`src/rtl/mem_seq_pkg.sv`:
```
// Shared types and helpers for the memory address sequencer.
package mem_seq_pkg;

   // Access size encodings as seen on the size input.
   typedef enum logic [1:0] {
      SZ_BYTE = 2'b00,
      SZ_HALF = 2'b01,
      SZ_WORD = 2'b10,
      SZ_RSVD = 2'b11
   } size_e;

   // Sequencer FSM states.
   typedef enum logic {
      ST_IDLE = 1'b0,
      ST_REQ  = 1'b1
   } state_e;

   // True when the low address bits suit the access size; the reserved size is never aligned.
   function automatic logic is_aligned(input logic [1:0] addr_lo, input logic [1:0] size);
      logic ok;
      ok = 1'b0;
      case (size)
         SZ_BYTE: ok = 1'b1;
         SZ_HALF: ok = (addr_lo[0] == 1'b0);
         SZ_WORD: ok = (addr_lo == 2'b00);
         default: ok = 1'b0;
      endcase
      return ok;
   endfunction

endpackage

```
`src/rtl/mux_n_sel.sv`:
```
// Combinational N:1 address mux over a flat source bus; out-of-range selects yield zero and oob.
module mux_n_sel #(
   parameter int NUM_SRC = 4,
   parameter int ADDR_W  = 32,
   localparam int SEL_W  = $clog2(NUM_SRC)
) (
   input  logic [SEL_W-1:0]          sel_i,
   input  logic [NUM_SRC*ADDR_W-1:0] src_i,
   output logic [ADDR_W-1:0]         addr_o,
   output logic                      oob_o
);

   // Pick the matching source slice; unmatched select values fall through to zero.
   always_comb begin
      addr_o = '0;
      oob_o  = (int'(sel_i) >= NUM_SRC);
      for (int i = 0; i < NUM_SRC; i++) begin
         if (sel_i == SEL_W'(i)) begin
            addr_o = src_i[i*ADDR_W +: ADDR_W];
         end
      end
   end

endmodule

```
`src/rtl/mem_addr_sequencer.sv`:
```
// Memory address sequencer: selects an address source, validates alignment, holds the
// registered address while issuing a valid/ready request, and aborts stalled accesses.
// Handshake: mem_valid stays high with mem_addr constant until a cycle with mem_ready
// high; that cycle completes the access, and mem_valid drops on the following edge.
module mem_addr_sequencer
   import mem_seq_pkg::*;
#(
   parameter int NUM_SRC = 4,
   parameter int ADDR_W  = 32,
   parameter int TIMEOUT = 16,
   localparam int SEL_W  = $clog2(NUM_SRC)
) (
   input  logic                      clk,
   input  logic                      reset_n,
   input  logic [SEL_W-1:0]          sel,
   input  logic [NUM_SRC*ADDR_W-1:0] src_addr,
   input  logic [1:0]                size,
   input  logic                      req,
   input  logic                      mem_ready,
   output logic [ADDR_W-1:0]         mem_addr,
   output logic                      mem_valid,
   output logic                      busy,
   output logic                      done,
   output logic                      err_addr,
   output logic                      err_timeout,
   output logic [SEL_W-1:0]          last_sel
);

   // Wait counter only needs to reach TIMEOUT-1; it saturates instead of wrapping.
   localparam int CNT_W  = (TIMEOUT > 1) ? $clog2(TIMEOUT) : 1;
   localparam int TO_LIM = (TIMEOUT > 0) ? TIMEOUT - 1 : 0;

   state_e             state_q, state_d;
   logic [CNT_W-1:0]   cnt_q, cnt_d;
   logic [ADDR_W-1:0]  addr_q, addr_d;
   logic [SEL_W-1:0]   last_sel_q, last_sel_d;
   logic               done_q, done_d;
   logic               err_addr_q, err_addr_d;
   logic               err_to_q, err_to_d;

   logic [ADDR_W-1:0]  mux_addr;
   logic               mux_oob;

   mux_n_sel #(
      .NUM_SRC (NUM_SRC),
      .ADDR_W  (ADDR_W)
   ) u_mux (
      .sel_i  (sel),
      .src_i  (src_addr),
      .addr_o (mux_addr),
      .oob_o  (mux_oob)
   );

   // State, counter and output registers; reset clears everything asynchronously.
   always_ff @(posedge clk or negedge reset_n) begin
      if (!reset_n) begin
         state_q    <= ST_IDLE;
         cnt_q      <= '0;
         addr_q     <= '0;
         last_sel_q <= '0;
         done_q     <= 1'b0;
         err_addr_q <= 1'b0;
         err_to_q   <= 1'b0;
      end else begin
         state_q    <= state_d;
         cnt_q      <= cnt_d;
         addr_q     <= addr_d;
         last_sel_q <= last_sel_d;
         done_q     <= done_d;
         err_addr_q <= err_addr_d;
         err_to_q   <= err_to_d;
      end
   end

   // Next-state logic: request acceptance in IDLE, completion or timeout in REQ.
   always_comb begin
      state_d    = state_q;
      cnt_d      = cnt_q;
      addr_d     = addr_q;
      last_sel_d = last_sel_q;
      done_d     = 1'b0;
      err_addr_d = 1'b0;
      err_to_d   = 1'b0;
      case (state_q)
         ST_IDLE: begin
            if (req) begin
               last_sel_d = sel;
               if (mux_oob || !is_aligned(mux_addr[1:0], size)) begin
                  err_addr_d = 1'b1;
               end else begin
                  addr_d  = mux_addr;
                  cnt_d   = '0;
                  state_d = ST_REQ;
               end
            end
         end
         ST_REQ: begin
            // Completion takes priority over a timeout expiring in the same cycle.
            if (mem_ready) begin
               state_d = ST_IDLE;
               done_d  = 1'b1;
            end else if ((TIMEOUT != 0) && (cnt_q == CNT_W'(TO_LIM))) begin
               state_d  = ST_IDLE;
               err_to_d = 1'b1;
            end else if (cnt_q != {CNT_W{1'b1}}) begin
               cnt_d = cnt_q + 1'b1;
            end
         end
         default: state_d = ST_IDLE;
      endcase
   end

   // Request strobes follow the state register directly so reset removes them at once.
   assign mem_valid   = (state_q == ST_REQ);
   assign busy        = (state_q != ST_IDLE);
   assign mem_addr    = addr_q;
   assign last_sel    = last_sel_q;
   assign done        = done_q;
   assign err_addr    = err_addr_q;
   assign err_timeout = err_to_q;

endmodule
```
`config.mk`:
```
export PLATFORM = ihp-sg13g2
export DESIGN_NAME = mem_addr_sequencer
export DESIGN_NICKNAME = d
export VERILOG_FILES = /design/src/rtl/mem_seq_pkg.sv /design/src/rtl/mux_n_sel.sv /design/src/rtl/mem_addr_sequencer.sv
export SDC_FILE = /design/constraint.sdc
export NUM_CORES = 1
export LEC_CHECK = 0
export ABC_CLOCK_PERIOD_IN_PS = 3800
export BUFFER_PORTS_ARGS = -buffer_cell sg13g2_buf_2
export CAP_MARGIN = 30
export CELL_PAD_IN_SITES_DETAIL_PLACEMENT = 1
export CELL_PAD_IN_SITES_GLOBAL_PLACEMENT = 1
export CORE_ASPECT_RATIO = 1.2
export CORE_MARGIN = 25
export CORE_UTILIZATION = 40
export CTS_BUF_LIST = sg13g2_buf_4 sg13g2_buf_8
export CTS_CLUSTER_DIAMETER = 100
export DETAILED_ROUTE_END_ITERATION = 16
export PLACE_DENSITY_LB_ADDON = 0.1
export SYNTH_ARGS = -nofsm -noshare
export SYNTH_HDL_FRONTEND = slang
export SYNTH_HIERARCHICAL = 1
export SYNTH_SLANG_ARGS = --single-unit
```
`constraint.sdc`:
```
create_clock -name clk -period 3.8 [get_ports clk]
set_input_delay 0.76 -clock clk [delete_from_list [all_inputs] [get_ports clk]]
set_output_delay 0.76 -clock clk [all_outputs]
set_load 0.02 [all_outputs]
```
`ihp-sg13g2_excerpts/config.mk`:
```
# Some lines of ihp-sg13g2/config.mk
# The design's config.mk overrides what is set with ?=.
export DONT_USE_CELLS += \
sg13g2_lgcp_1 \
sg13g2_sighold \
sg13g2_slgcp_1 \
sg13g2_dfrbp_2
export IO_PLACER_V ?= Metal2
export IO_PLACER_H ?= Metal3
export CORE_MARGIN ?= 17.5
export PLACE_DENSITY ?= 0.65
export MIN_ROUTING_LAYER    ?= Metal2
export MAX_ROUTING_LAYER    ?= Metal5
```
`ihp-sg13g2_excerpts/tech.lef`:
```
# Some lines of ihp-sg13g2/lef/sg13g2_tech.lef
LAYER Metal2
  TYPE ROUTING ;
  DIRECTION VERTICAL ;
  PITCH 0.48 ;
  WIDTH 0.20 ;
END Metal2
LAYER Metal3
  TYPE ROUTING ;
  DIRECTION HORIZONTAL ;
  PITCH 0.42 ;
  WIDTH 0.20 ;
END Metal3
LAYER Metal4
  TYPE ROUTING ;
  DIRECTION VERTICAL ;
  PITCH 0.48 ;
  WIDTH 0.20 ;
END Metal4
LAYER Metal5
  TYPE ROUTING ;
  DIRECTION HORIZONTAL ;
  PITCH 0.42 ;
  WIDTH 0.20 ;
END Metal5
# Some lines of ihp-sg13g2/lef/sg13g2_stdcell.lef
SITE CoreSite
  CLASS CORE ;
  SIZE 0.48 BY 3.78 ;
END CoreSite
```
`ihp-sg13g2_excerpts/setRC.tcl`:
```
# Some lines of ihp-sg13g2/setRC.tcl
# Resistance in kohm and capacitance in pF, per um of wire. Final timing uses extracted values instead.
set_layer_rc -layer Metal2 -resistance 2.53519E-03 -capacitance 1.69121E-04
set_layer_rc -layer Metal3 -resistance 1.54329E-03 -capacitance 1.82832E-04
set_layer_rc -layer Metal4 -resistance 6.31424E-04 -capacitance 1.66454E-04
set_layer_rc -layer Metal5 -resistance 6.84051E-04 -capacitance 8.57431E-05
set_wire_rc -signal -resistance 2.07259E-03 -capacitance 1.73072E-04
set_wire_rc -clock -resistance 2.48603E-03 -capacitance 1.44812E-04
```
`ihp-sg13g2_excerpts/cells.lib`:
```
/* Parts of the Liberty data used for synthesis and timing (excerpt, values as in the source).
   Cells: for some kinds of gate, the type with the most instances after synthesis (run 1). Some
   cells of the worst setup path after synthesis (run 1) are included. Some of that path's arcs have
   their delay table, in full. Where several tables fit an arc's edges, the slowest sets its delay;
   tables that set no delay on this path are left out. Further tables are examples, with their first
   few index points only. Other cells, attributes and tables are omitted. */
/* ihp-sg13g2/lib/sg13g2_stdcell_typ_1p20V_25C.lib */
library (sg13g2_stdcell_typ_1p20V_25C) {
  delay_model : table_lookup;
  capacitive_load_unit (1,pf);
  leakage_power_unit : "1pW";
  time_unit : "1ns";
  voltage_unit : "1V";
  nom_temperature : 25;
  nom_voltage : 1.2;
  operating_conditions (sg13g2_stdcell_typ_1p20V_25C) {
    process : 1;
    temperature : 25;
    voltage : 1.2;
  }
  lu_table_template (TIMING_DELAY_7x7ds1) {
    variable_1 : input_net_transition;
    variable_2 : total_output_net_capacitance;
  }
  power_lut_template (passive_POWER_7x1ds1) {
    variable_1 : input_transition_time;
  }
  cell (sg13g2_and2_1) {
    area : 9.072;
    pin (X) {
      direction : "output";
      function : "(A*B)";
      timing () {
        related_pin : "A";
        timing_sense : positive_unate;
        timing_type : combinational;
        cell_rise (TIMING_DELAY_7x7ds1) {
          index_1 ("0.0186, 0.0966, 0.174, 0.3294, 0.6408, 1.263, 2.5074");
          index_2 ("0.001, 0.0234, 0.039, 0.0648, 0.108, 0.18, 0.3");
          values ( \
            "0.0662975, 0.135082, 0.178785, 0.250414, 0.370133, 0.569514, 0.901405", \
            "0.0984872, 0.168245, 0.211872, 0.283658, 0.403311, 0.603293, 0.934841", \
            "0.119611, 0.190195, 0.234048, 0.305842, 0.425474, 0.624939, 0.957404", \
            "0.149466, 0.222967, 0.266575, 0.337999, 0.457728, 0.657588, 0.989787", \
            "0.189275, 0.270038, 0.31354, 0.384691, 0.503639, 0.703789, 1.03538", \
            "0.24278, 0.336912, 0.380839, 0.4522, 0.570777, 0.769751, 1.10164", \
            "0.314294, 0.430414, 0.478318, 0.550556, 0.670703, 0.870141, 1.2022" \
          );
        }
      }
    }
    pin (A) {
      direction : "input";
      capacitance : 0.00254256;
    }
    pin (B) {
      direction : "input";
      capacitance : 0.00253612;
    }
  }
  cell (sg13g2_buf_16) {
    area : 45.36;
    cell_leakage_power : 1385.39;
    pin (X) {
      direction : "output";
      function : "A";
    }
    pin (A) {
      direction : "input";
      capacitance : 0.0170499;
    }
  }
  cell (sg13g2_dfrbpq_1) {
    area : 48.9888;
    cell_leakage_power : 510.516;
    pin (Q) {
      direction : "output";
      function : "IQ";
    }
    pin (CLK) {
      direction : "input";
      capacitance : 0.00276968;
      internal_power () {
        rise_power (passive_POWER_7x1ds1) {
          index_1 ("0.0186, 0.0966, 0.174");
          values ( \
            "0.0110468, 0.0106605, 0.0106869" \
          );
        }
      }
    }
    pin (D) {
      direction : "input";
      capacitance : 0.00141962;
    }
    pin (RESET_B) {
      direction : "input";
      capacitance : 0.00508666;
    }
    ff (IQ,IQN) {
      clear : "RESET_B'";
      clocked_on : "CLK";
      next_state : "D";
    }
  }
  cell (sg13g2_mux2_1) {
    area : 18.144;
    pin (X) {
      direction : "output";
      function : "(!S*A0)+(S*A1)";
      timing () {
        related_pin : "S";
        timing_sense : negative_unate;
        timing_type : combinational;
        when : "(A0 * !A1)";
        cell_fall (TIMING_DELAY_7x7ds1) {
          index_1 ("0.0186, 0.0966, 0.174, 0.3294, 0.6408, 1.263, 2.5074");
          index_2 ("0.001, 0.0234, 0.039, 0.0648, 0.108, 0.18, 0.3");
          values ( \
            "0.138607, 0.204684, 0.240811, 0.299048, 0.395457, 0.555442, 0.821987", \
            "0.171992, 0.237997, 0.274246, 0.332492, 0.428918, 0.58914, 0.855724", \
            "0.193266, 0.259153, 0.295551, 0.353757, 0.450214, 0.610351, 0.876965", \
            "0.223782, 0.289763, 0.326061, 0.384371, 0.480781, 0.640974, 0.90745", \
            "0.268417, 0.334422, 0.370815, 0.429111, 0.525507, 0.685743, 0.952196", \
            "0.330238, 0.396961, 0.433315, 0.491585, 0.588106, 0.748273, 1.01484", \
            "0.412935, 0.481315, 0.517845, 0.576458, 0.672935, 0.833431, 1.0999" \
          );
        }
      }
    }
    pin (A0) {
      direction : "input";
      capacitance : 0.00278055;
    }
    pin (A1) {
      direction : "input";
      capacitance : 0.00288461;
    }
    pin (S) {
      direction : "input";
      capacitance : 0.00505031;
    }
  }
  cell (sg13g2_mux4_1) {
    area : 38.1024;
    cell_leakage_power : 464.975;
    pin (X) {
      direction : "output";
      function : "(A0*(!S0*!S1))+(A1*(S0*!S1))+(A2*(!S0*S1))+(A3*(S0*S1))";
    }
    pin (A0) {
      direction : "input";
      capacitance : 0.0027824;
    }
    pin (A1) {
      direction : "input";
      capacitance : 0.00275974;
    }
    pin (A2) {
      direction : "input";
      capacitance : 0.00278105;
    }
    pin (A3) {
      direction : "input";
      capacitance : 0.00284281;
    }
    pin (S0) {
      direction : "input";
      capacitance : 0.00824878;
    }
    pin (S1) {
      direction : "input";
      capacitance : 0.00501805;
    }
  }
  cell (sg13g2_or3_1) {
    area : 12.7008;
    pin (X) {
      direction : "output";
      function : "(A+B+C)";
      timing () {
        related_pin : "C";
        timing_sense : positive_unate;
        timing_type : combinational;
        cell_fall (TIMING_DELAY_7x7ds1) {
          index_1 ("0.0186, 0.0966, 0.174, 0.3294, 0.6408, 1.263, 2.5074");
          index_2 ("0.001, 0.0234, 0.039, 0.0648, 0.108, 0.18, 0.3");
          values ( \
            "0.11264, 0.18736, 0.225768, 0.284654, 0.381402, 0.541525, 0.807811", \
            "0.141305, 0.216676, 0.254781, 0.314059, 0.410709, 0.570823, 0.837259", \
            "0.164365, 0.241043, 0.27962, 0.339115, 0.436031, 0.596188, 0.862563", \
            "0.199386, 0.278259, 0.316905, 0.37684, 0.474305, 0.634851, 0.901166", \
            "0.247848, 0.333104, 0.372336, 0.432446, 0.529649, 0.690653, 0.957826", \
            "0.310212, 0.407046, 0.448191, 0.509213, 0.606431, 0.766258, 1.0334", \
            "0.393843, 0.510343, 0.555991, 0.619816, 0.718433, 0.879112, 1.14576" \
          );
        }
      }
    }
    pin (A) {
      direction : "input";
      capacitance : 0.00259423;
    }
    pin (B) {
      direction : "input";
      capacitance : 0.00252763;
    }
    pin (C) {
      direction : "input";
      capacitance : 0.00240308;
    }
  }
}
```
Use of the excerpt's cells after synthesis (run 1).
Instances and area: dfrbpq_1 (number 42, total area 2057.5 µm²); mux4_1 (number 32, total area 1219.3 µm²); mux2_1 (number 31, total area 562.5 µm²); buf_16 (number 9, total area 408.2 µm²); and2_1 (number 2, total area 18.1 µm²); or3_1 (number 1, total area 12.7 µm²); types not in the excerpt (17) (number 33, total area 362.9 µm²); all cells (number 150, total area 4641.2 µm²).

Worst setup path after synthesis (run 1), arc by arc. No wires, ideal clock.

Kind: input to register. Arrival at the input port: 0.7600 ns.

Arcs: buf_16 (timing arc A -> X, edge in and out rise -> rise, input transition 0.0000 ns, fanout 5, output load 0.0582 pF, cell delay 0.0583 ns, arrival at the output 0.8183 ns); buf_16 (timing arc A -> X, edge in and out rise -> rise, input transition 0.0276 ns, fanout 10, output load 0.0983 pF, cell delay 0.0796 ns, arrival at the output 0.8979 ns); mux4_1 (timing arc S0 -> X, edge in and out rise -> fall, input transition 0.0385 ns, fanout 2, output load 0.0050 pF, cell delay 0.2195 ns, arrival at the output 1.1174 ns); or3_1 (timing arc C -> X, edge in and out fall -> fall, input transition 0.0448 ns, fanout 1, output load 0.0060 pF, cell delay 0.1390 ns, arrival at the output 1.2564 ns); a21oi_2 (timing arc A2 -> Y, edge in and out fall -> rise, input transition 0.0434 ns, fanout 4, output load 0.0114 pF, cell delay 0.0908 ns, arrival at the output 1.3471 ns); and2_1 (timing arc A -> X, edge in and out rise -> rise, input transition 0.0744 ns, fanout 1, output load 0.0087 pF, cell delay 0.1133 ns, arrival at the output 1.4604 ns); buf_8 (timing arc A -> X, edge in and out rise -> rise, input transition 0.0503 ns, fanout 5, output load 0.0622 pF, cell delay 0.0953 ns, arrival at the output 1.5557 ns); buf_16 (timing arc A -> X, edge in and out rise -> rise, input transition 0.0451 ns, fanout 10, output load 0.0510 pF, cell delay 0.0787 ns, arrival at the output 1.6344 ns); mux2_1 (timing arc S -> X, edge in and out rise -> fall, input transition 0.0277 ns, fanout 1, output load 0.0014 pF, cell delay 0.1438 ns, arrival at the output 1.7782 ns).

Data arrival time: 1.7782 ns. Required time: 3.6779 ns. Setup slack: 1.8997 ns.

==> metrics list, run 1 <==
- Status: finished clean
- Post-route Metal2 wirelength: 8520 µm
- Leftover overflow at the end of global routing: 0
* Largest driver fanout on the critical path: 8
- CTS tree: done
- Cell types occupying the most area after synthesis: sg13g2_dfrbpq_1 44%, sg13g2_mux4_1 26%, sg13g2_mux2_1 12%
- Reported leakage power: 0.324 µW
- Measured against its own limit, the worst slew margin works out to 86.2%.
- In the synthesized netlist the dominant register cell turns out to be sg13g2_dfrbpq_1.
- 175 I/O pins were placed.
- Post-synthesis area per instance: 30.9 µm²
* Average vias per placed instance: 5.61
- Synthesis handed over a netlist of 150 instances.
* CTS HTree Levels: 3
- Multi-input combinational cell area: 2090 µm²
- The clock drives 42 sinks.
* Setup repair after global routing missed its margin: no
- Clock tree buffer depth: 2
- Static timing analysis puts the maximum clock frequency at 452 MHz.
* Post-detailed-route wirelength per cell: 39.5 µm
* Antenna violations before repair: 0
- Input and output buffers added on the ports amount to 174.
- The number of clock buffers added by TritonCTS is 9.
* Hold Path Class: reg -> reg
* #FFs+latches synth: 42
* Power density over the cells: 228 nW/µm²
* Area share of the leading cell type in the synthesized netlist: 44.3%
* Routed Wire Length: 13600 µm
* Clock slew at the register clock pins of the worst setup and hold paths: 50 ps
- After filler insertion, the fill cell instance count of the layout stands at 713.
* Via count of the first global-routing pass: 2259
- Number of violations reported at the end of detailed-routing iteration 0: 83
* Floorplan Core Area: 11000 µm²
- The floorplan step set the die width to 148 µm.
- Buffer count from post-CTS setup fixing: 0
- Pins over their fanout limit: 0
- The number of different library cells used by synthesis comes to 23.
* Data arrival time of the critical path: 2330 ps
- Wire segments on Metal4 add up to 10 µm in the final route.
- NumNets Final: 477
* Required time worst endpoint: 3920 ps
* Count of standard-cell rows: 30
- Synthesized net count: 286
- Number of setup violations in the final report: 0
* Post-detailed-route DRC marker count: 0
* Kind of launch point of the worst setup path: input pin
- Entering global routing, the biggest net connects 9 pins.
- The sequential cells in the finished layout cover a total of 2060 µm².
- Period utilisation layout: 58.2%
- Along the worst hold path, the cell count comes to 1.
- The HPWL after detailed placement is 12000 µm.
* Starting Density: 42.0%
- Cell type contributing the most total cell area after synthesis: sg13g2_dfrbpq_1
- Core Util, Final: 54.8%
- Layout Area Growth over Synthesis: 30.4%
- The worst register-to-register path has a depth of 5.
- Wire length of the first global-routing pass: 19100 µm
- Clock tree synthesis selected as its root buffer the cell sg13g2_buf_4.
* Setup TNS: 0 ps
- Max-capacitance violation count: 0
- In the detailed route, the total length drawn on Metal3 is 5090 µm.
* Transition time at the pin with the least slew margin: 345 ps
- Category of the most critical setup path: in -> reg
- From bottom edge to top edge, the die measures 168 µm.
- CP Capture Type: register
- Peak supply drop: 2.52 mV
- Initial DRT Pass Iterations: 4
- Sequential share of the synthesized area: 44.3%
- The worst path in the final design needs a cycle of 2210 ps, including I/O delays and setup.
- After synthesis the cells add up to 4640 µm².
- Post-CTS Resized: 0
* Floorplan die area: 24900 µm²
* # diodes: 0
- The flow inserted 0 tap cells.
- The congestion estimate from routability-driven global placement came to 0.597.
- At the later pin of the worst-skew pair, clock insertion delay measures 230 ps.
- Number of hold-repair buffers added at the cts stage: 0
- Across the routed clock network, the largest skew measured is 3.79 ps.
- Number of nets still failing antenna checks after routing: 0
- Total track usage: 7.48%
- The post-route netlist has 54.5% of its cells at a drive strength greater than 1.
* Via Count: 1935
- The final number of max-transition violations is 0.
* Final number of hold-violating endpoints: 0
- The Yosys step of the flow raised 4 warnings.
## final timing paths
check,startpoint,to,slack [ps]
worst min register to register,last_sel[1]$_DFFE_PN0P_,last_sel[1]$_DFFE_PN0P_,320
worst min-delay path,last_sel[1]$_DFFE_PN0P_,last_sel[1]$_DFFE_PN0P_,320
worst max-delay path,sel[0],mem_addr[12]$_DFFE_PN0P_,1590
max in group asynchronous,reset_n,mem_addr[23]$_DFFE_PN0P_,2280
min in group asynchronous,reset_n,mem_addr[16]$_DFFE_PN0P_,780
worst max register to register,busy$_DFF_PN0_,mem_addr[26]$_DFFE_PN0P_,2440
## final cells by class
type | instances | share of cell area (%)
Clock buffer | 9 | 2.16
Timing Repair Buffer | 194 | 28.5
Multi-Input combinational cell | 91 | 34.5
Tie cell | 1 | 0.120
Inverter | 2 | 0.180
Clock inverter | 6 | 0.540
Sequential cell | 42 | 34.0
## cell usage in the layout, fill, tap and decap left out, types with 2 or more instances in the layout
| master | Yosys | layout |
|---|---|---|
| sg13g2_a21o_1 | 2 | 2 |
| sg13g2_and2_1 | 2 | 2 |
| sg13g2_buf_1 | 2 | 20 |
| sg13g2_buf_2 | 0 | 174 |
| sg13g2_buf_4 | 2 | 9 |
| sg13g2_dfrbpq_1 | 42 | 42 |
| sg13g2_inv_1 | 2 | 8 |
| sg13g2_mux2_1 | 31 | 31 |
| sg13g2_mux2_2 | 3 | 3 |
| sg13g2_mux4_1 | 32 | 32 |
| sg13g2_nand2_1 | 3 | 3 |
| sg13g2_nand3_1 | 3 | 3 |
| sg13g2_nand4_1 | 2 | 2 |
| sg13g2_nor2b_1 | 4 | 4 |
| sg13g2_nor3_1 | 3 | 3 |
## sequential cells by signal, indices dropped and copies added, names as in the netlist
signal,count
busy,1
cnt_q,4
done,1
err_addr,1
err_timeout,1
last_sel,2
mem_addr,32
## critical path: stages
cell and delay [ps]:
sg13g2_buf_2 90, sg13g2_buf_1 240, sg13g2_buf_1 260, sg13g2_buf_1 290, sg13g2_buf_1 290, sg13g2_mux4_1 290, sg13g2_mux2_1 110
## synth_stat cells, types with 2 or more instances
library cell	n
sg13g2_nor2b_1	4
sg13g2_and2_1	2
sg13g2_dfrbpq_1	42
sg13g2_buf_1	2
sg13g2_nand2_1	3
sg13g2_nand4_1	2
sg13g2_mux4_1	32
sg13g2_buf_4	2
sg13g2_a21o_1	2
sg13g2_nor3_1	3
sg13g2_mux2_1	31
sg13g2_buf_16	9
sg13g2_mux2_2	3
sg13g2_inv_1	2
sg13g2_nand3_1	3
## per-layer routing
layer | track usage, % | up-vias | part of all wire [%]
Metal4 | 0 | 0 | 0.073
Metal2 | 21.3 | 887 | 63
Metal5 | 0 | - | 0
Metal1 | - | 1044 | -
Metal3 | 9.89 | 4 | 37
## report_power, final
part           switching (µW)  total, µW  internal [µW]
Sequential               46.4        813            766
Clock                     103        195           91.7
Combinational             174        375            201
Total                     323       1380           1060
## kinds of logic after synthesis
group,synth area share (%)
muxes,39.7
and+or+nand+nor,3.99
DFF,44.3
buffers and inverters,10.5
AOI/OAI and AO/OA,1.37
other,0.156
## stage by stage
step | hold WS (ps) | cell area (µm²) | cells | worst slack [ps] | power, µW
2_1_floorplan | 285 | 4640 | 150 | 1900 | 1030
3_3_place_gp | 307 | 5890 | 330 | 1370 | 1200
3_5_place_dp | 309 | 5890 | 330 | 1330 | 1200
4_1_cts | 324 | 6050 | 345 | 1570 | 1400
5_1_grt | 332 | 6050 | 345 | 1460 | 1450
6_report | 319 | 6050 | 345 | 1590 | 1380
(Power assumes the default switching activity.)
==> run 2, diff against run 1 <==
--- a/config.mk
+++ b/config.mk
@@ -5,14 +5,15 @@
 export SDC_FILE = /design/constraint.sdc
 export NUM_CORES = 1
 export LEC_CHECK = 0
-export ABC_CLOCK_PERIOD_IN_PS = 3800
+export ABC_AREA = 1
+export ABC_CLOCK_PERIOD_IN_PS = 2200
 export BUFFER_PORTS_ARGS = -buffer_cell sg13g2_buf_2
 export CAP_MARGIN = 30
 export CELL_PAD_IN_SITES_DETAIL_PLACEMENT = 1
 export CELL_PAD_IN_SITES_GLOBAL_PLACEMENT = 1
 export CORE_ASPECT_RATIO = 1.2
 export CORE_MARGIN = 25
-export CORE_UTILIZATION = 40
+export CORE_UTILIZATION = 36
 export CTS_BUF_LIST = sg13g2_buf_4 sg13g2_buf_8
 export CTS_CLUSTER_DIAMETER = 100
 export DETAILED_ROUTE_END_ITERATION = 16
==> constraint.sdc (replaced) <==
create_clock -name clk -period 2.2 [get_ports clk]
set_input_delay 0.44 -clock clk [delete_from_list [all_inputs] [get_ports clk]]
set_output_delay 0.44 -clock clk [all_outputs]
set_load 0.02 [all_outputs]
==> run 2 against run 1 <==
Compared with the run above:
- critical path depth grew 6
- register-to-register slack lost 1400 ps
- utilization shrank 7.9 points
- synthesized cell count grew to 3.1 times the previous value
- wire length grew 34%
- combinational power grew 73%
- worst setup slack lost 1000 ps
- global-route usage is essentially flat
- sequential cell count is the same
- cell count grew 95%
- sequential power grew 62%
- clock skew shrank 1.0 ps
==> metrics list, run 2 <==
- The length of routed wiring on Metal2 was 9910 µm (+16%).
- The floorplan row count came to 37 (+23%).
- The post-synthesis net count was 605 (+110%).
- Via count of the first global-routing pass: 3739 (+66%)
- The transition at the pin with the smallest max-transition slack was 324 ps (-21.0 ps).
- Category of the most critical setup path: in -> reg
- Input/output buffers: 174 (unchanged)
* Headroom to the max-slew limit: 87.1% (+0.84 points)
* Latest clock arrival within the worst-skew pair: 170 ps (-60 ps)
- The final number of max-transition violations came to 0 (unchanged).
- The cts-stage hold buffer count came to 0 (unchanged).
- The power per unit of standard cell area was 322 nW/µm² (+41%).
- In the layout the commonest cells are 176 x sg13g2_buf_2, 91 x sg13g2_nor2b_2, 75 x sg13g2_inv_1.
- Setup repair after global routing left no endpoint under its margin.
- Final GP Congestion: 0.566 (-5.2%)
* Sequential share of the synthesized area: 33.7% (-11 points)
- sg13g2_nor2b_2 is the most common cell in the netlist.
- The library cell used most frequently in the layout, excluding fill and tap cells, is sg13g2_buf_2.
* Largest driver fanout on the critical path: 8 (unchanged)
* Post-CTS Resized: 0 (unchanged)
- # diodes: 0 (unchanged)
- The DRC violation total after the first TritonRoute iteration is 121 (+46%).
* Routed wl Metal3: 8190 µm (+61%)
- Pins over their fanout limit: 0 (unchanged)
- Hold Path Class: reg -> reg
- CP Capture Type: register
* Netlist area before placement: 6110 µm² (+32%)
* Skew final: 2.75 ps (-1.04 ps)
- The cell sitting at the root of the clock tree is a sg13g2_buf_8.
- Max-capacitance violation count: 0 (unchanged)
- The data arrival time at the worst-slack endpoint is 1680 ps (-650 ps).
- Period utilisation layout: 74.6%
- The detailed-route wire length per cell was 27.1 µm (-31%).
- Delay-heaviest family, CP: simple AND/OR/NAND/NOR gates
- The share of the synthesized area in the top cell type was 33.7% (-11 points).
- Buffer count from post-CTS setup fixing: 0 (unchanged)
- The average footprint of a synthesized cell came to 13.0 µm² (-58%).
- The total via count after detailed routing came to 3326 (+72%).
- CTS HTree Levels: 3 (unchanged)
* Average vias per placed instance: 4.94 (-12%)
- Worst-path cell with the longest stage delay: sg13g2_buf_1
- The maximum clock insertion buffer count is 2 (unchanged).
- Flip-flop count of the largest register after layout: 32 (unchanged)
- The worst slack after detailed placement was 341 ps (-985 ps).
* NumNets Final: 805 (+69%)
- The number of placed I/O pins was 175 (unchanged).
* Total power: 2490 µW (+80%)
* Wire length of the first global-routing pass: 26500 µm (+39%)
- The buffers plus inverters on the worst setup path is 3 (-2).
* Worst-case setup margin in the final layout: 558 ps (-1030 ps)
- By area the synthesized netlist is led by sg13g2_dfrbpq_1 34%, sg13g2_nor2b_2 19%, sg13g2_nand2_1 8.6%.
* Sinks on Clock Net: 42 (unchanged)
- Routed Wire Length: 18200 µm (+34%)
- The number of nets still failing antenna checks after routing was 0 (unchanged).
- Layout Area Growth over Synthesis: 26.8%
- CTS tree: done
* Synthesized instance count: 469 (+210%)
* Core Util, Final: 46.9% (-7.9 points)
- Leftover overflow at the end of global routing: 0 (unchanged)
- Final number of hold-violating endpoints: 0 (unchanged)
* Number of setup violations in the final report: 0 (unchanged)
* Kind of launch point of the worst setup path: input pin
- Post-detailed-placement half-perimeter wirelength: 15900 µm (+32%)
- The maximum number of pins on one net before global-route repair is 9 (unchanged).
- The summed negative setup slack over all endpoints was 0 ps (unchanged).
- Status: finished clean
- Most instantiated cells after synthesis: 91 x sg13g2_nor2b_2, 72 x sg13g2_nand2_1, 69 x sg13g2_inv_1, 55 x sg13g2_nor2_1, 42 x sg13g2_dfrbpq_1
- Initial DRT Pass Iterations: 4 (unchanged)
- The die width came to 169 µm (+14%).
- The share of post-route cells with drive strength above 1 is 44.9% (-9.6 points).
- The clock period could shrink to 1640 ps.
- In the synthesized netlist the dominant register cell turns out to be sg13g2_dfrbpq_1.
- The placeable core area is 16500 µm² (+49%).
* Critical path's most frequent cell: sg13g2_nand2_1
- Total track usage: 7.52% (+0.041 points)
- Cell type contributing the most total cell area after synthesis: sg13g2_dfrbpq_1
- The detailed-route DRC error count is 0 (unchanged).
- Reported leakage power: 0.524 µW (+62%)
* Starting Density: 37.0% (-5.0 points)
- The largest stage delay on the critical path was 190 ps (-100 ps).
* Total CTS buffers: 9 (unchanged)
- The flip-flop and latch count after synthesis is 42 (unchanged).
* Length of routed Metal4 wiring: 109 µm (+990%)
* Maximum frequency from static timing analysis: 609 MHz
* Clock slew at the register clock pins of the worst setup and hold paths: 30 ps (-20 ps)
- Peak supply drop: 6.13 mV (+140%)
- The distinct cell type count of the synthesized netlist was 20 (-13%).
- The chip height is 193 µm (+15%).
- Antenna violations before repair: 0 (unchanged)
- Required time worst endpoint: 2240 ps (-1680 ps)
- Floorplan die area: 32500 µm² (+31%)
* Taps Inserted: 0 (unchanged)
- Synth Warn #: 4 (unchanged)
* Ordered list of cells on the worst path: buf_2 -> nand2_2 -> nor2b_1 -> nor2_1 -> nand2_2 -> nand2_1 -> nand2_1 -> nand2_1 -> nand3_1 -> buf_1 -> buf_1 -> nand2_1 -> o21ai_1
## run 2: cell types whose count changed after synthesis, sizes merged, moves of 13 or more
cell,previous run,this run
mux4,32,0
inv,2,71
nor2b,5,101
nand2,3,84
nor2,1,67
nor3,3,33
buf,14,27
o21ai,0,34
mux2,34,2
## run 2: cell type report
type	count	area, µm²
timing repair buffer	216	1890
clock inverter	6	32.7
inverter	71	412
tie	1	7.26
fill	1284	8770
clock buffer	9	212
sequential	42	2060
multi-input combinational	328	3140
## run 2: stage by stage
stage	std cells	instance area, µm²	hold WS (ps)
CTS	673	7750	293
global placement	658	7500	279
detailed placement	658	7500	285
finish	673	7750	290
global route	673	7750	304
floorplan	469	6110	283
## run 2: logic make-up after synthesis
kind of cell / count (synthesis) / share of synthesized area (%)
buffers and inverters: 98 / 14.8
and+or+nand+nor: 290 / 45.4
AOI/OAI and AO/OA: 36 / 5.35
DFF: 42 / 33.7
muxes: 2 / 0.594
other: 1 / 0.119
## run 2: power breakdown
group	switching, µW	internal (µW)	total, µW
combinational	348	302	650
clock	208	309	517
sequential	62.1	1260	1320
total	617	1870	2490
## run 2: path summary, 6_finish.rpt
check	from	endpoint	slack [ps]	cells past startpoint
worst max-delay path	sel[0]	mem_addr[13]$_DFFE_PN0P_	560	13
worst min-delay path	mem_addr[3]$_DFFE_PN0P_	mem_addr[3]$_DFFE_PN0P_	290	2
worst max register to register	busy$_DFF_PN0_	mem_addr[2]$_DFFE_PN0P_	1030	5
worst min register to register	mem_addr[3]$_DFFE_PN0P_	mem_addr[3]$_DFFE_PN0P_	290	2
max in group asynchronous	reset_n	mem_addr[11]$_DFFE_PN0P_	1200	3
min in group asynchronous	reset_n	mem_addr[9]$_DFFE_PN0P_	500	1
## run 2: metal layers
layer | global-route usage (%) | share of wire, % | vias up
Metal5 | 0 | 0 | -
Metal4 | 0 | 0.60 | 0
Metal3 | 12.1 | 45 | 24
Metal2 | 18.8 | 54 | 1467
Metal1 | - | - | 1835
## run 2: worst min-delay path, cell delays in order (launching register included)
cell and delay (ps):
sg13g2_dfrbpq_1 180, sg13g2_nand2_1 40, sg13g2_o21ai_1 40
==> run 3, diff against run 2 <==
--- a/config.mk
+++ b/config.mk
@@ -5,15 +5,15 @@
 export SDC_FILE = /design/constraint.sdc
 export NUM_CORES = 1
 export LEC_CHECK = 0
-export ABC_AREA = 1
-export ABC_CLOCK_PERIOD_IN_PS = 2200
+export ABC_AREA = 0
+export ABC_CLOCK_PERIOD_IN_PS = 1700
 export BUFFER_PORTS_ARGS = -buffer_cell sg13g2_buf_2
 export CAP_MARGIN = 30
 export CELL_PAD_IN_SITES_DETAIL_PLACEMENT = 1
 export CELL_PAD_IN_SITES_GLOBAL_PLACEMENT = 1
 export CORE_ASPECT_RATIO = 1.2
 export CORE_MARGIN = 25
-export CORE_UTILIZATION = 36
+export CORE_UTILIZATION = 37
 export CTS_BUF_LIST = sg13g2_buf_4 sg13g2_buf_8
 export CTS_CLUSTER_DIAMETER = 100
 export DETAILED_ROUTE_END_ITERATION = 16
==> constraint.sdc (replaced) <==
create_clock -name clk -period 1.7 [get_ports clk]
set_input_delay 0.34 -clock clk [delete_from_list [all_inputs] [get_ports clk]]
set_output_delay 0.34 -clock clk [all_outputs]
set_load 0.02 [all_outputs]
==> run 3 against run 2 <==
Compared with the run above:
- final area is 21% lower
- clock skew is 1.2 ps higher
- cell count is 48% lower
- register-to-register slack worse by 420 ps
- critical path type unchanged
==> metrics list, run 3 (synthesized netlist as in run 1, its figures left out) <==
* Final critical-path required period: 1380 ps
- The area of the die came to 26300 µm² (-19%).
* Post-CTS Resized: 0 (unchanged)
- Summed area of non-filler cells in the final layout: 6150 µm² (-21%)
- Post-detailed-route DRC marker count: 0 (unchanged)
- Die Y: 173 µm (-10%)
* Number of setup violations in the final report: 0 (unchanged)
* Data arrival time of the critical path: 1490 ps (-190 ps)
- The leakage power total was 0.399 µW (-24%).
- The number of flip-flops in the largest register is 32 (unchanged).
* CTS tree: done
* Root buffer cell: sg13g2_buf_4
- CTS HTree Levels: 3 (unchanged)
- Latest clock arrival within the worst-skew pair: 220 ps (+50 ps)
- The number of post-CTS setup repair buffers came to 0 (unchanged).
- Hold path depth: 2 (unchanged)
- Number of nets still failing antenna checks after routing: 0 (unchanged)
* Largest driver fanout on the critical path: 8 (unchanged)
- The maximum number of pins on one net before global-route repair is 9 (unchanged).
- Initial DRT Pass Iterations: 4 (unchanged)
- Via Count: 1886 (-43%)
- Count of pins on the block boundary: 175 (unchanged)
* Headroom to the max-slew limit: 87.9% (+0.79 points)
- Starting Density: 37.7% (+0.73 points)
- The largest voltage drop on the vdd net is 3.59 mV (-41%).
* Clock tree buffer depth: 2 (unchanged)
- The detailed-route wire length per cell is 37.5 µm (+39%).
* Instance area at placement: 5990 µm² (-20%)
* Total CTS buffers: 9 (unchanged)
- The hold violation count in the final report is 0 (unchanged).
- The critical path in this run is classified as in -> reg.
* Clock slew at the register clock pins of the worst setup and hold paths: 50 ps (+20 ps)
- The summed negative setup slack over all endpoints was 0 ps (unchanged).
- Number of violations reported at the end of detailed-routing iteration 0: 70 (-42%)
- The run finished with clean final reports.
- The worst path uses 81.4% of the clock period.
- Horizontal extent of the die: 152 µm (-9.9%)
- The detailed placer's ending HPWL came to 11700 µm (-27%).
- Hold Path Class: in -> reg
- The tap cell instance count came to 0 (unchanged).
* Average vias per placed instance: 5.39 (+9.0%)
* Max-capacitance violation count: 0 (unchanged)
* Layout Area Growth over Synthesis: 32.6%
- Total track usage: 6.65% (-0.87 points)
- Wire length of the first global-routing pass: 18300 µm (-31%)
- Count of standard-cell rows: 32 (-14%)
- The final clock skew was 3.91 ps (+1.16 ps).
- The number of buffers inserted by port buffering was 174 (unchanged).
- The setup slack on the worst flop-to-flop path was 610 ps (-420 ps).
- Fraction of layout instances using a drive strength above 1: 56.0% (+11 points)
* Routed Wire Length: 13100 µm (-28%)
* Kind of launch point of the worst setup path: input pin
* Number of pins with negative max-slew slack in the final report: 0 (unchanged)
- Transition time at the pin with the least slew margin: 305 ps (-19.9 ps)
- The total overflow reported by the global router is 0 (unchanged).
* Antenna violations before repair: 0 (unchanged)
- In the layout the commonest cells are 178 x sg13g2_buf_2, 42 x sg13g2_dfrbpq_1, 32 x sg13g2_mux4_1.
- # diodes: 0 (unchanged)
- The cell total after placement was 335 (-49%).
* Reg2reg start: busy$_DFF_PN0_
- The net count of the finished layout was 482 (-40%).
* Setup repair after global routing missed its margin: no
- The sink count of the clock tree is 42 (unchanged).
- The worst hold path begins at mem_ready.
* Cell depth of the worst flop-to-flop path: 5 (unchanged)
- The power consumption came to 3080 µW (+24%).
- The max-fanout violation count was 0 (unchanged).
- The number of global-route vias before repair is 2204 (-41%).
* Required time worst endpoint: 1810 ps (-430 ps)
- The cts-stage hold buffer count is 0 (unchanged).
- Leaving out fill and tap cells, the most frequent cell in the layout is sg13g2_buf_2.
- The placeable core area came to 12300 µm² (-25%).
* Power density over the cells: 500 nW/µm² (+56%)
* Maximum frequency from static timing analysis: 723 MHz
* CP Capture Type: register
- The path with the worst hold slack has its endpoint at done$_DFF_PN0_.
- The number of non-filler instances in the completed layout is 350 (-48%).
* Final GP Congestion: 0.592 (+4.5%)
- The worst register-to-register path ends at mem_addr[27]$_DFFE_PN0P_.
## run 3: cell types whose count changed in the layout (fill, tap and decap cells not counted), moves of 29 or more
cell            change
sg13g2_nand2_1     -69
sg13g2_nor2b_2     -90
sg13g2_nor3_1      -30
sg13g2_o21ai_1     -34
sg13g2_inv_1       -67
sg13g2_nor2_1      -54
sg13g2_mux4_1      +32
sg13g2_mux2_1      +29
## run 3: layout make-up
cell class | count | area (µm²)
clock buffer | 9 | 131
clock inverter | 6 | 32.7
fill | 815 | 6160
inverter | 2 | 10.9
multi-input combinational | 91 | 2090
sequential | 42 | 2060
tie | 1 | 7.26
timing repair buffer | 199 | 1820
## run 3: worst max path at each step
stage	end	depth (start not counted)	slack (ps)	start
finish	mem_addr[27]$_DFFE_PN0P_	8	320	sel[0]
global route	mem_addr[27]$_DFFE_PN0P_	8	260	sel[0]
CTS	mem_addr[27]$_DFFE_PN0P_	8	320	sel[0]
detailed placement	mem_addr[24]$_DFFE_PN0P_	8	80	sel[0]
global placement	mem_addr[13]$_DFFE_PN0P_	8	120	sel[0]
floorplan	mem_addr[10]$_DFFE_PN0P_	9	220	sel[0]
## run 3: layer usage
metal   track usage [%]  vias to the layer above  wire length, µm
Metal1                -                     1057                -
Metal5                0                        -                0
Metal3             10.2                        4             5560
Metal2             17.4                      825             7570
Metal4                0                        0               11
## run 3: critical path, stage by stage
cell            delay, ps
sg13g2_buf_2           90
sg13g2_mux4_1         260
sg13g2_or3_1          170
sg13g2_a21oi_2         90
sg13g2_and2_1         150
sg13g2_buf_8          110
sg13g2_buf_2          110
sg13g2_mux2_1         170
## run 3: through the flow
stage | setup WS (ps) | hold WS (ps) | utilization (%)
floorplan | 220 | 285 | -
detailed placement | 77.5 | 307 | 48.7
global placement | 116 | 309 | 48.7
CTS | 316 | 264 | 50.0
finish | 317 | 271 | 50.0
global route | 258 | 258 | 50.0
## run 3: report_power, final
part	total, µW	switching (µW)	internal [µW]
Clock	426	221	205
Combinational	841	382	459
Sequential	1810	98.3	1710
Total	3080	701	2380
